File: config.mk
export PLATFORM = asap7
export DESIGN_NAME = char_id_stream_encoder
export DESIGN_NICKNAME = d
export VERILOG_FILES = /design/src/rtl/char_id_pkg.sv /design/src/rtl/char_id_fifo.sv /design/src/rtl/char_id_stream_encoder.sv
export SDC_FILE = /design/constraint.sdc
export NUM_CORES = 1
export LEC_CHECK = 0
export ABC_AREA = 1
export BUFFER_PORTS_ARGS = -buffer_cell BUFx3_ASAP7_75t_R
export CORE_MARGIN = 2
export CORE_UTILIZATION = 40
export CORNER = TC
export CTS_CLUSTER_SIZE = 20
export DETAILED_ROUTE_END_ITERATION = 8
export GPL_ROUTABILITY_DRIVEN = 0
export PLACE_DENSITY = 0.62
export SLEW_MARGIN = 10
export SYNTH_ARGS = -nofsm -noshare
export SYNTH_HDL_FRONTEND = slang
export SYNTH_SLANG_ARGS = --single-unit
File: constraint.sdc
# times in ps, capacitances in fF
create_clock -name clock -period 300 [get_ports clock]
set_input_delay 60 -clock clock [delete_from_list [all_inputs] [get_ports clock]]
set_output_delay 60 -clock clock [all_outputs]
set_load 2 [all_outputs]
File: src/rtl/char_id_pkg.sv
// Shared constants and types for the streaming character-ID encoder.
package char_id_pkg;

  typedef enum logic [1:0] {
    KIND_GLYPH     = 2'd0,
    KIND_NEWLINE   = 2'd1,
    KIND_BACKSPACE = 2'd2,
    KIND_INVALID   = 2'd3
  } kind_e;

  localparam logic [7:0] ASCII_LF = 8'h0A;
  localparam logic [7:0] ASCII_BS = 8'h08;
  localparam logic [7:0] ASCII_CR = 8'h0D;
  localparam logic [7:0] ASCII_SP = 8'h20;

  localparam logic [8:0] DIG_LO = 9'd48;
  localparam logic [8:0] DIG_HI = 9'd57;
  localparam logic [8:0] UP_LO  = 9'd65;
  localparam logic [8:0] UP_HI  = 9'd90;
  localparam logic [8:0] LO_LO  = 9'd97;
  localparam logic [8:0] LO_HI  = 9'd122;
  localparam logic [8:0] GLYPH_EXT_OFS = 9'd62;

  // use_num selects the computed id9; otherwise the entry carries INVALID_ID.
  typedef struct packed {
    logic       push;
    logic       err;
    logic       use_num;
    kind_e      kind;
    logic [8:0] id9;
  } enc_t;

endpackage

File: src/rtl/char_id_fifo.sv
// Generic synchronous FIFO; pointers carry an extra wrap bit to split full from empty.
module char_id_fifo #(
  parameter int W     = 10,
  parameter int DEPTH = 4
) (
  input  logic         clock,
  input  logic         reset_n,
  input  logic         wr_en,
  input  logic [W-1:0] wr_data,
  input  logic         rd_en,
  output logic [W-1:0] rd_data,
  output logic         full,
  output logic         empty
);
  localparam int AW = $clog2(DEPTH);

  logic [DEPTH-1:0][W-1:0] mem;
  logic [AW:0]             wptr, rptr;

  assign empty   = (wptr == rptr);
  assign full    = (wptr[AW] != rptr[AW]) && (wptr[AW-1:0] == rptr[AW-1:0]);
  assign rd_data = mem[rptr[AW-1:0]];

  always_ff @(posedge clock or negedge reset_n) begin
    if (!reset_n) begin
      wptr <= '0;
      rptr <= '0;
    end else begin
      if (wr_en && !full) wptr <= wptr + 1'b1;
      if (rd_en && !empty) rptr <= rptr + 1'b1;
    end
  end

  // Storage needs no reset: nothing reads it until a write has landed.
  always_ff @(posedge clock) begin
    if (wr_en && !full) mem[wptr[AW-1:0]] <= wr_data;
  end

endmodule

File: src/rtl/char_id_stream_encoder.sv
// Byte stream to glyph-ID/kind encoder with output FIFO and saturating error counter.
module char_id_stream_encoder
  import char_id_pkg::*;
#(
  parameter int ID_W       = 8,
  parameter int EXT_BASE   = 128,
  parameter int EXT_LAST   = 195,
  parameter int INVALID_ID = 255,
  parameter int FIFO_DEPTH = 4,
  parameter int ERR_W      = 16
) (
  input  logic             clock,
  input  logic             reset_n,
  input  logic [7:0]       in_data,
  input  logic             in_valid,
  output logic             in_ready,
  input  logic             case_fold,
  output logic [ID_W-1:0]  out_id,
  output logic [1:0]       out_kind,
  output logic             out_valid,
  input  logic             out_ready,
  output logic [ERR_W-1:0] err_count,
  input  logic             err_clr
);
  localparam int EW = ID_W + 2;
  localparam logic [ID_W-1:0] INV = ID_W'(INVALID_ID);

  if (INVALID_ID <= 62 + EXT_LAST - EXT_BASE) begin : g_bad_invalid_id
    $error("INVALID_ID collides with the glyph ID range");
  end
  if (FIFO_DEPTH < 2 || (FIFO_DEPTH & (FIFO_DEPTH - 1)) != 0) begin : g_bad_depth
    $error("FIFO_DEPTH must be a power of two >= 2");
  end

  function automatic enc_t encode(input logic [7:0] b, input logic cf);
    enc_t       e;
    logic [8:0] v;
    v         = {1'b0, b};
    e.push    = 1'b1;
    e.err     = 1'b0;
    e.use_num = 1'b1;
    e.kind    = KIND_GLYPH;
    e.id9     = '0;
    if (v >= DIG_LO && v <= DIG_HI)      e.id9 = v - 9'd48;
    else if (v >= UP_LO && v <= UP_HI)   e.id9 = v - 9'd55;
    else if (v >= LO_LO && v <= LO_HI)   e.id9 = cf ? v - 9'd87 : v - 9'd61;
    else if (v >= 9'(EXT_BASE) && v <= 9'(EXT_LAST))
      e.id9 = v - 9'(EXT_BASE) + GLYPH_EXT_OFS;
    else begin
      e.use_num = 1'b0;
      if (b == ASCII_SP)      e.kind = KIND_GLYPH;
      else if (b == ASCII_LF) e.kind = KIND_NEWLINE;
      else if (b == ASCII_BS) e.kind = KIND_BACKSPACE;
      else if (b == ASCII_CR) e.push = 1'b0;
      else begin
        e.kind = KIND_INVALID;
        e.err  = 1'b1;
      end
    end
    return e;
  endfunction

  enc_t          enc;
  logic          accept, rd_en, full, empty;
  logic [EW-1:0] wr_data, rd_data, last;

  always_comb begin
    enc     = encode(in_data, case_fold);
    wr_data = {enc.kind, enc.use_num ? ID_W'(enc.id9) : INV};
  end

  assign in_ready  = !full;
  assign out_valid = !empty;
  assign accept    = in_valid && in_ready;
  assign rd_en     = out_valid && out_ready;

  char_id_fifo #(.W(EW), .DEPTH(FIFO_DEPTH)) u_fifo (
    .clock   (clock),
    .reset_n (reset_n),
    .wr_en   (accept && enc.push),
    .wr_data (wr_data),
    .rd_en   (rd_en),
    .rd_data (rd_data),
    .full    (full),
    .empty   (empty)
  );

  // Last popped entry, presented while the FIFO is empty.
  always_ff @(posedge clock or negedge reset_n) begin
    if (!reset_n)   last <= {KIND_INVALID, INV};
    else if (rd_en) last <= rd_data;
  end

  assign {out_kind, out_id} = empty ? last : rd_data;

  always_ff @(posedge clock or negedge reset_n) begin
    if (!reset_n)      err_count <= '0;
    else if (err_clr)  err_count <= '0;
    else if (accept && enc.err && err_count != '1)
      err_count <= err_count + ERR_W'(1);
  end

endmodule
==> results of run 1 <==
-- power groups by stage --
stage	clock (mW)	sequential (mW)	combinational, mW
final	0.173	0.548	1.01
after global routing	0.185	0.557	1.07
after CTS	0.176	0.549	1.01
after detailed placement	0	0.560	0.968
after global placement	0	0.559	0.959
after floorplan	0	0.552	0.754
-- cells in the mapped netlist (2+ instances only) --
cell type and count:
NOR2x1 72, INVx1 61, AO21x1 53, DFFHQNx1 40, OAI21x1 36, DFFASRHQNx1 32
AOI21x1 29, NAND2x1 29, AND2x2 23, OA21x2 20, XOR2x2 15, AND3x1 12
BUFx2 12, NOR2x2 12, AO221x1 10, NAND3x1 8, BUFx3 7, BUFx6f 7
NAND2x2 7, NOR3x1 7, NOR3x2 7, OR3x1 6, OR2x2 3, BUFx12f 2
BUFx4f 2, INVx2 2, INVx4 2, OR4x1 2
-- registers in the layout, indices dropped and copies added (netlist names) --
signal	count
u_fifo.rptr	3
last	10
u_fifo.wptr	3
err_count	16
u_fifo.mem	40
-- stage by stage --
| stage | total power [mW] | setup WS [ps] | cells | instance area, µm² | TNS, ps |
|---|---|---|---|---|---|
| CTS | 1.73 | -57.0 | 769 | 84.9 | -692 |
| global placement | 1.52 | -24.9 | 746 | 82.1 | -975 |
| finish | 1.73 | -56.3 | 774 | 85.7 | -733 |
| detailed placement | 1.53 | -31.0 | 746 | 82.1 | -1095 |
| floorplan | 1.31 | -28.2 | 563 | 72.3 | -239 |
| global route | 1.81 | -69.6 | 774 | 85.7 | -1129 |
-- worst max path at each step --
stage | start | cells after the start | to | slack (ps)
2_1_floorplan | err_count[0] | 9 | err_count[10] | -28
3_3_place_gp | in_data[1] | 10 | err_count[5] | -25
3_5_place_dp | in_data[1] | 10 | err_count[4] | -31
4_1_cts | u_fifo.rptr[1] | 7 | out_id[2] | -57
5_1_grt | u_fifo.rptr[1] | 7 | out_id[7] | -70
6_report | u_fifo.rptr[1] | 7 | out_id[7] | -56
-- final cells by class --
| class | instances | area share |
|---|---|---|
| multi-input cells | 363 | 0.478 |
| clock inverters | 1 | 0.000851 |
| repair buffers | 130 | 0.142 |
| flip-flops and latches | 72 | 0.278 |
| clock buffers | 14 | 0.0160 |
| well taps | 96 | 0.0327 |
| inverters | 66 | 0.0364 |
| tie cells | 32 | 0.0163 |
-- worst register-to-register path, stage by stage (launching register included) --
cell and delay [ps]:
DFFASRHQNx1 63, BUFx3 24, XOR2x2 33, NOR2x1 16
NAND2x2 19, NAND2x1 15, NOR3x1 22, NAND2x2 15
AOI21x1 25, BUFx6f 32, NOR3x2 21, NOR2x2 12
-- logic make-up (layout without fill, tap and decap cells) --
| group | count (synthesis) | count (layout) | share of synthesized area |
|---|---|---|---|
| AO/OA/AOI/OAI | 151 | 151 | 0.230 |
| adder cells (fa/ha/maj) | 2 | 2 | 0.00477 |
| AND/OR/NAND/NOR | 193 | 193 | 0.297 |
| flip-flops | 72 | 72 | 0.339 |
| buffers and inverters | 96 | 211 | 0.0901 |
| XOR/XNOR | 17 | 17 | 0.0390 |
| other | 1 | 32 | 0.000623 |
-- routing by layer --
metal / track usage / up-vias / routed length (µm)
M7: 0 / - / 0
M6: 0 / 0 / 0
M5: 0.0149 / 0 / 28
M4: 0.0168 / 28 / 90
M3: 0.108 / 178 / 664
M2: 0.133 / 2680 / 571
M1: - / 1968 / -
-- repair_timing --
| item | 4_1_cts | 5_1_grt |
|---|---|---|
| setup buffers | 6 | 4 |
| pin swaps | 12 | 5 |
| gates resized for setup | 16 | 5 |
| cloned | 2 | 1 |
| setup endpoints to repair | 26 | 61 |
==> metrics.yaml, run 1 <==
final_cell_mix: "BUFx3, NOR2x1, INVx1"
die_y_um: 17.3
endpoint_kind: "output pin"
tightest_slew_ps: 124
drcViolationCount: 0
rows: 48
netSwitchingFraction: 0.392
drtIter0Drc: 120
yosys-top-cells-area: "DFFASRHQNx1, DFFHQNx1, NOR2x1, AO21x1, OAI21x1"
ys_dominant_reg_cell: "DFFHQNx1"
async_reset_ff_frac: 0.444
fin_nets: 689
ir_drop_mv: 6.13
violations: "setup timing"
clock.fmax_mhz: 2810
p_int_mw: 1.05
comb_power_share: 0.584
critPathSlowestCell: "DFFASRHQNx1"
layout-drive-gt1-share: 0.376
wire_per_inst_um: 1.75
crit_family: "compound AO/OA/AOI/OAI gates"
rsz0062_at_grt: "yes"
setup_viol: 31
crit_buf_inv: 3
synthesis.area_um2: 70.3
min_period_ps: 356
r2r-end: "err_count[5]"
slew_headroom: 0.613
clock-root-buffer: "BUFx4"
p_leak_nw: 69.1
routed_wl_um: 1350
start_util: 0.411
ff_latch_area_um2: 23.8
syn_inst: 532
path_cells: "BUFx3 > INVx3 > AO21x1 > AOI21x1 > AO221x1 > AO21x1 > BUFx3"
switching_power_mw: 0.680
final_antenna_net_count: 0
startpoint_type: "register"
power_density_mw_per_mm2: 20200
synth_top_area_share: 0.173
hold_ws_ps: 9.60
numCtsBuffers: 9
r2r_setup_slack_ps: -15
ys_seq_area_frac: 0.339
dieWidth_um: 17.3
worst-setup-path-type: "reg -> out"
slew_violations: 0
cap_violations: 0
numClockSinks: 72
rr_startpoint: "u_fifo.rptr[0]"
grt-ovfl-total: 0
critPathMaxStageDelay_ps: 65
pwr-share-clk: 0.100
synth_area_per_cell_um2: 0.132
clk_pin_slew_worst_paths_ps: 23
postLayoutCoreUtil: 0.502
grt_usage: 0.0561
viasPerCell: 6.27
dp_hpwl_um: 1050
cp.required_ps: 240
clk_path_buf_depth: 2
period_share: 1.19
fin_ws_ps: -56.3
synthToLayoutAreaGrowth_pct: 22.0
cts_tree: "done"
nFillCells: 893
grt_max_degree: 33
port_buffers: 41
clk_latency_ps: 62
antenna_cells: 0
yosys.area.top_type: "DFFASRHQNx1"
grt_pass1_vias: 4570
outcome: "complete, but fails checks"
worst_ep_arrival_time_ps: 296
dr_total_vias: 4854
grt_pass1_wl_um: 2230
mostFrequentLayoutCell: "BUFx3"
min_path_type: "in -> async"
timing.final.hold_violations: 0
critPathMaxFanout: 7
drt-pass1-iter-count: 4
ios: 42
core_area_um2: 171
synth_cell_types: 42
multiInputGateArea_um2: 40.9
dieArea_um2: 298
fin_skew_ps: 3.53
ff2ff_path_depth: 11
postCtsHoldBufs: 0
p_seq_frac: 0.317
ys_warn_count: 1
ys_ff_latch: 72
htreeDepth: 3
(Power assumes the default switching activity.)
==> inputs of run 2 (changes only) <==
--- a/config.mk
+++ b/config.mk
@@ -8,12 +8,12 @@
 export ABC_AREA = 1
 export BUFFER_PORTS_ARGS = -buffer_cell BUFx3_ASAP7_75t_R
 export CORE_MARGIN = 2
-export CORE_UTILIZATION = 40
+export CORE_UTILIZATION = 55
 export CORNER = TC
 export CTS_CLUSTER_SIZE = 20
 export DETAILED_ROUTE_END_ITERATION = 8
 export GPL_ROUTABILITY_DRIVEN = 0
-export PLACE_DENSITY = 0.62
+export PLACE_DENSITY = 0.8
 export SLEW_MARGIN = 10
 export SYNTH_ARGS = -nofsm -noshare
 export SYNTH_HDL_FRONTEND = slang
==> constraint.sdc (replaced) <==
# times in ps, capacitances in fF
create_clock -name clock -period 299 [get_ports clock]
set_input_delay 59.8 -clock clock [delete_from_list [all_inputs] [get_ports clock]]
set_output_delay 59.8 -clock clock [all_outputs]
set_load 2 [all_outputs]
==> run 2 against run 1 <==
Effect of this change: the run still ends with setup timing unresolved; via count up 5.0%; design area is 4.7% higher; power up 9.8%; wire length is 5.8% higher; die area decreased by 21%; critical endpoint is now out_id[4]; largest cell class unchanged; combinational power up 11%; sequential power increased by 0.7%; critical path type unchanged; clock power up 34%; sequential cell count unchanged; register-to-register slack better by 2 ps.
==> metrics.yaml, run 2 (synthesized netlist as in run 1, its figures left out) <==
slew_violations: 0
setup_viol: 31
cp.required_ps: 239
p_leak_nw: 77.7
r2r-end: "err_count[4]"
worst_ep_arrival_time_ps: 304
die_y_um: 15.3
crit_start: "u_fifo.rptr[0]"
clk_path_buf_depth: 2
grt_max_degree: 33
core_area_um2: 124
synthToLayoutAreaGrowth_pct: 27.7
final_antenna_net_count: 0
ios: 42
hold_ws_ps: 7.52
grt_pass1_vias: 4859
grt_pass1_wl_um: 2310
slew_headroom: 0.630
grt_usage: 0.0746
mostFrequentLayoutCell: "BUFx3"
startpoint_type: "register"
dieWidth_um: 15.3
clock.fmax_mhz: 2750
drt-pass1-iter-count: 4
violations: "setup timing"
numCtsBuffers: 9
period_share: 1.22
viasPerCell: 6.53
cts_tree: "done"
port_buffers: 41
clk_latency_ps: 66
postCtsHoldBufs: 0
numClockSinks: 72
tns_ps: -752
htreeDepth: 3
final_cell_mix: "BUFx3, NOR2x1, INVx1"
dp_hpwl_um: 1060
wire_per_inst_um: 1.83
ir_drop_mv: 18.4
start_util: 0.565
rows: 41
tightest_slew_ps: 119
worst-setup-path-type: "reg -> out"
ff2ff_path_depth: 11
largest_reg_flops: 40
dr_total_vias: 5097
cap_violations: 0
routed_wl_um: 1430
dieArea_um2: 234
rr_startpoint: "u_fifo.wptr[1]"
critPathMaxFanout: 6
fin_ws_ps: -64.4
drtIter0Drc: 107
drcViolationCount: 0
grt-ovfl-total: 0
rsz0062_at_grt: "yes"
timing.final.hold_violations: 0
min_period_ps: 363
min_path_type: "in -> async"
clock-root-buffer: "BUFx4"
clk_pin_slew_worst_paths_ps: 28
endpoint_kind: "output pin"
power_density_mw_per_mm2: 21200
outcome: "complete, but fails checks"
r2r_setup_slack_ps: -13
fin_nets: 709
antenna_cells: 0
fin_skew_ps: 5.05
layout-drive-gt1-share: 0.401
run 2: per-stage QoR:
step	worst slack, ps	std cells	util	total power, mW	area [µm²]
6_report	-64.4	781	0.722	1.90	89.8
5_1_grt	-77.7	781	0.722	1.97	89.8
4_1_cts	-65.3	771	0.702	1.85	87.2
3_5_place_dp	-28.4	746	0.668	1.55	83.1
3_3_place_gp	-23.8	746	0.668	1.53	83.1
2_1_floorplan	-29.2	563	-	1.31	72.4
run 2: layout make-up:
class	count	area, µm²
clock buffer	11	1.56
tie	32	1.40
clock inverter	5	0.729
timing repair buffer	149	15.2
sequential	72	23.8
multi-input combinational	364	41.6
tap	82	2.39
fill	571	34.6
inverter	66	3.11
run 2: routing by layer:
layer / up-vias / global-route usage / wire [µm]
M1: 2012 / - / -
M4: 30 / 0.0202 / 130
M7: - / 0 / 0
M2: 2779 / 0.166 / 526
M6: 0 / 0 / 0
M3: 276 / 0.157 / 745
M5: 0 / 0.0178 / 30
run 2: worst max-delay path, stage by stage (launching register included):
cell	delay, ps
DFFASRHQNx1	68
BUFx3	28
BUFx6f	21
OA21x2	24
OA21x2	17
AO221x1	35
AO21x1	23
BUFx3	19
run 2: how the worst max path moves through the flow:
stage / to / slack (ps) / depth (start not counted)
global placement: u_fifo.mem[39] / -24 / 9
CTS: out_id[0] / -65 / 7
floorplan: err_count[10] / -29 / 9
global route: out_id[0] / -78 / 7
detailed placement: err_count[5] / -28 / 10
finish: out_id[4] / -64 / 7
run 2: report_power, final:
part	switching, mW	internal, mW
registers	0.0804	0.472
logic	0.541	0.578
clock network	0.119	0.112
run 2: timing repair:
item / CTS / global route
setup buffers: 5 / 8
endpoints found under the setup margin: 26 / 44
cloned: 4 / 3
gates resized for setup: 26 / 40
endpoints found under the hold margin: 0 / 0
pin swaps: 24 / 23
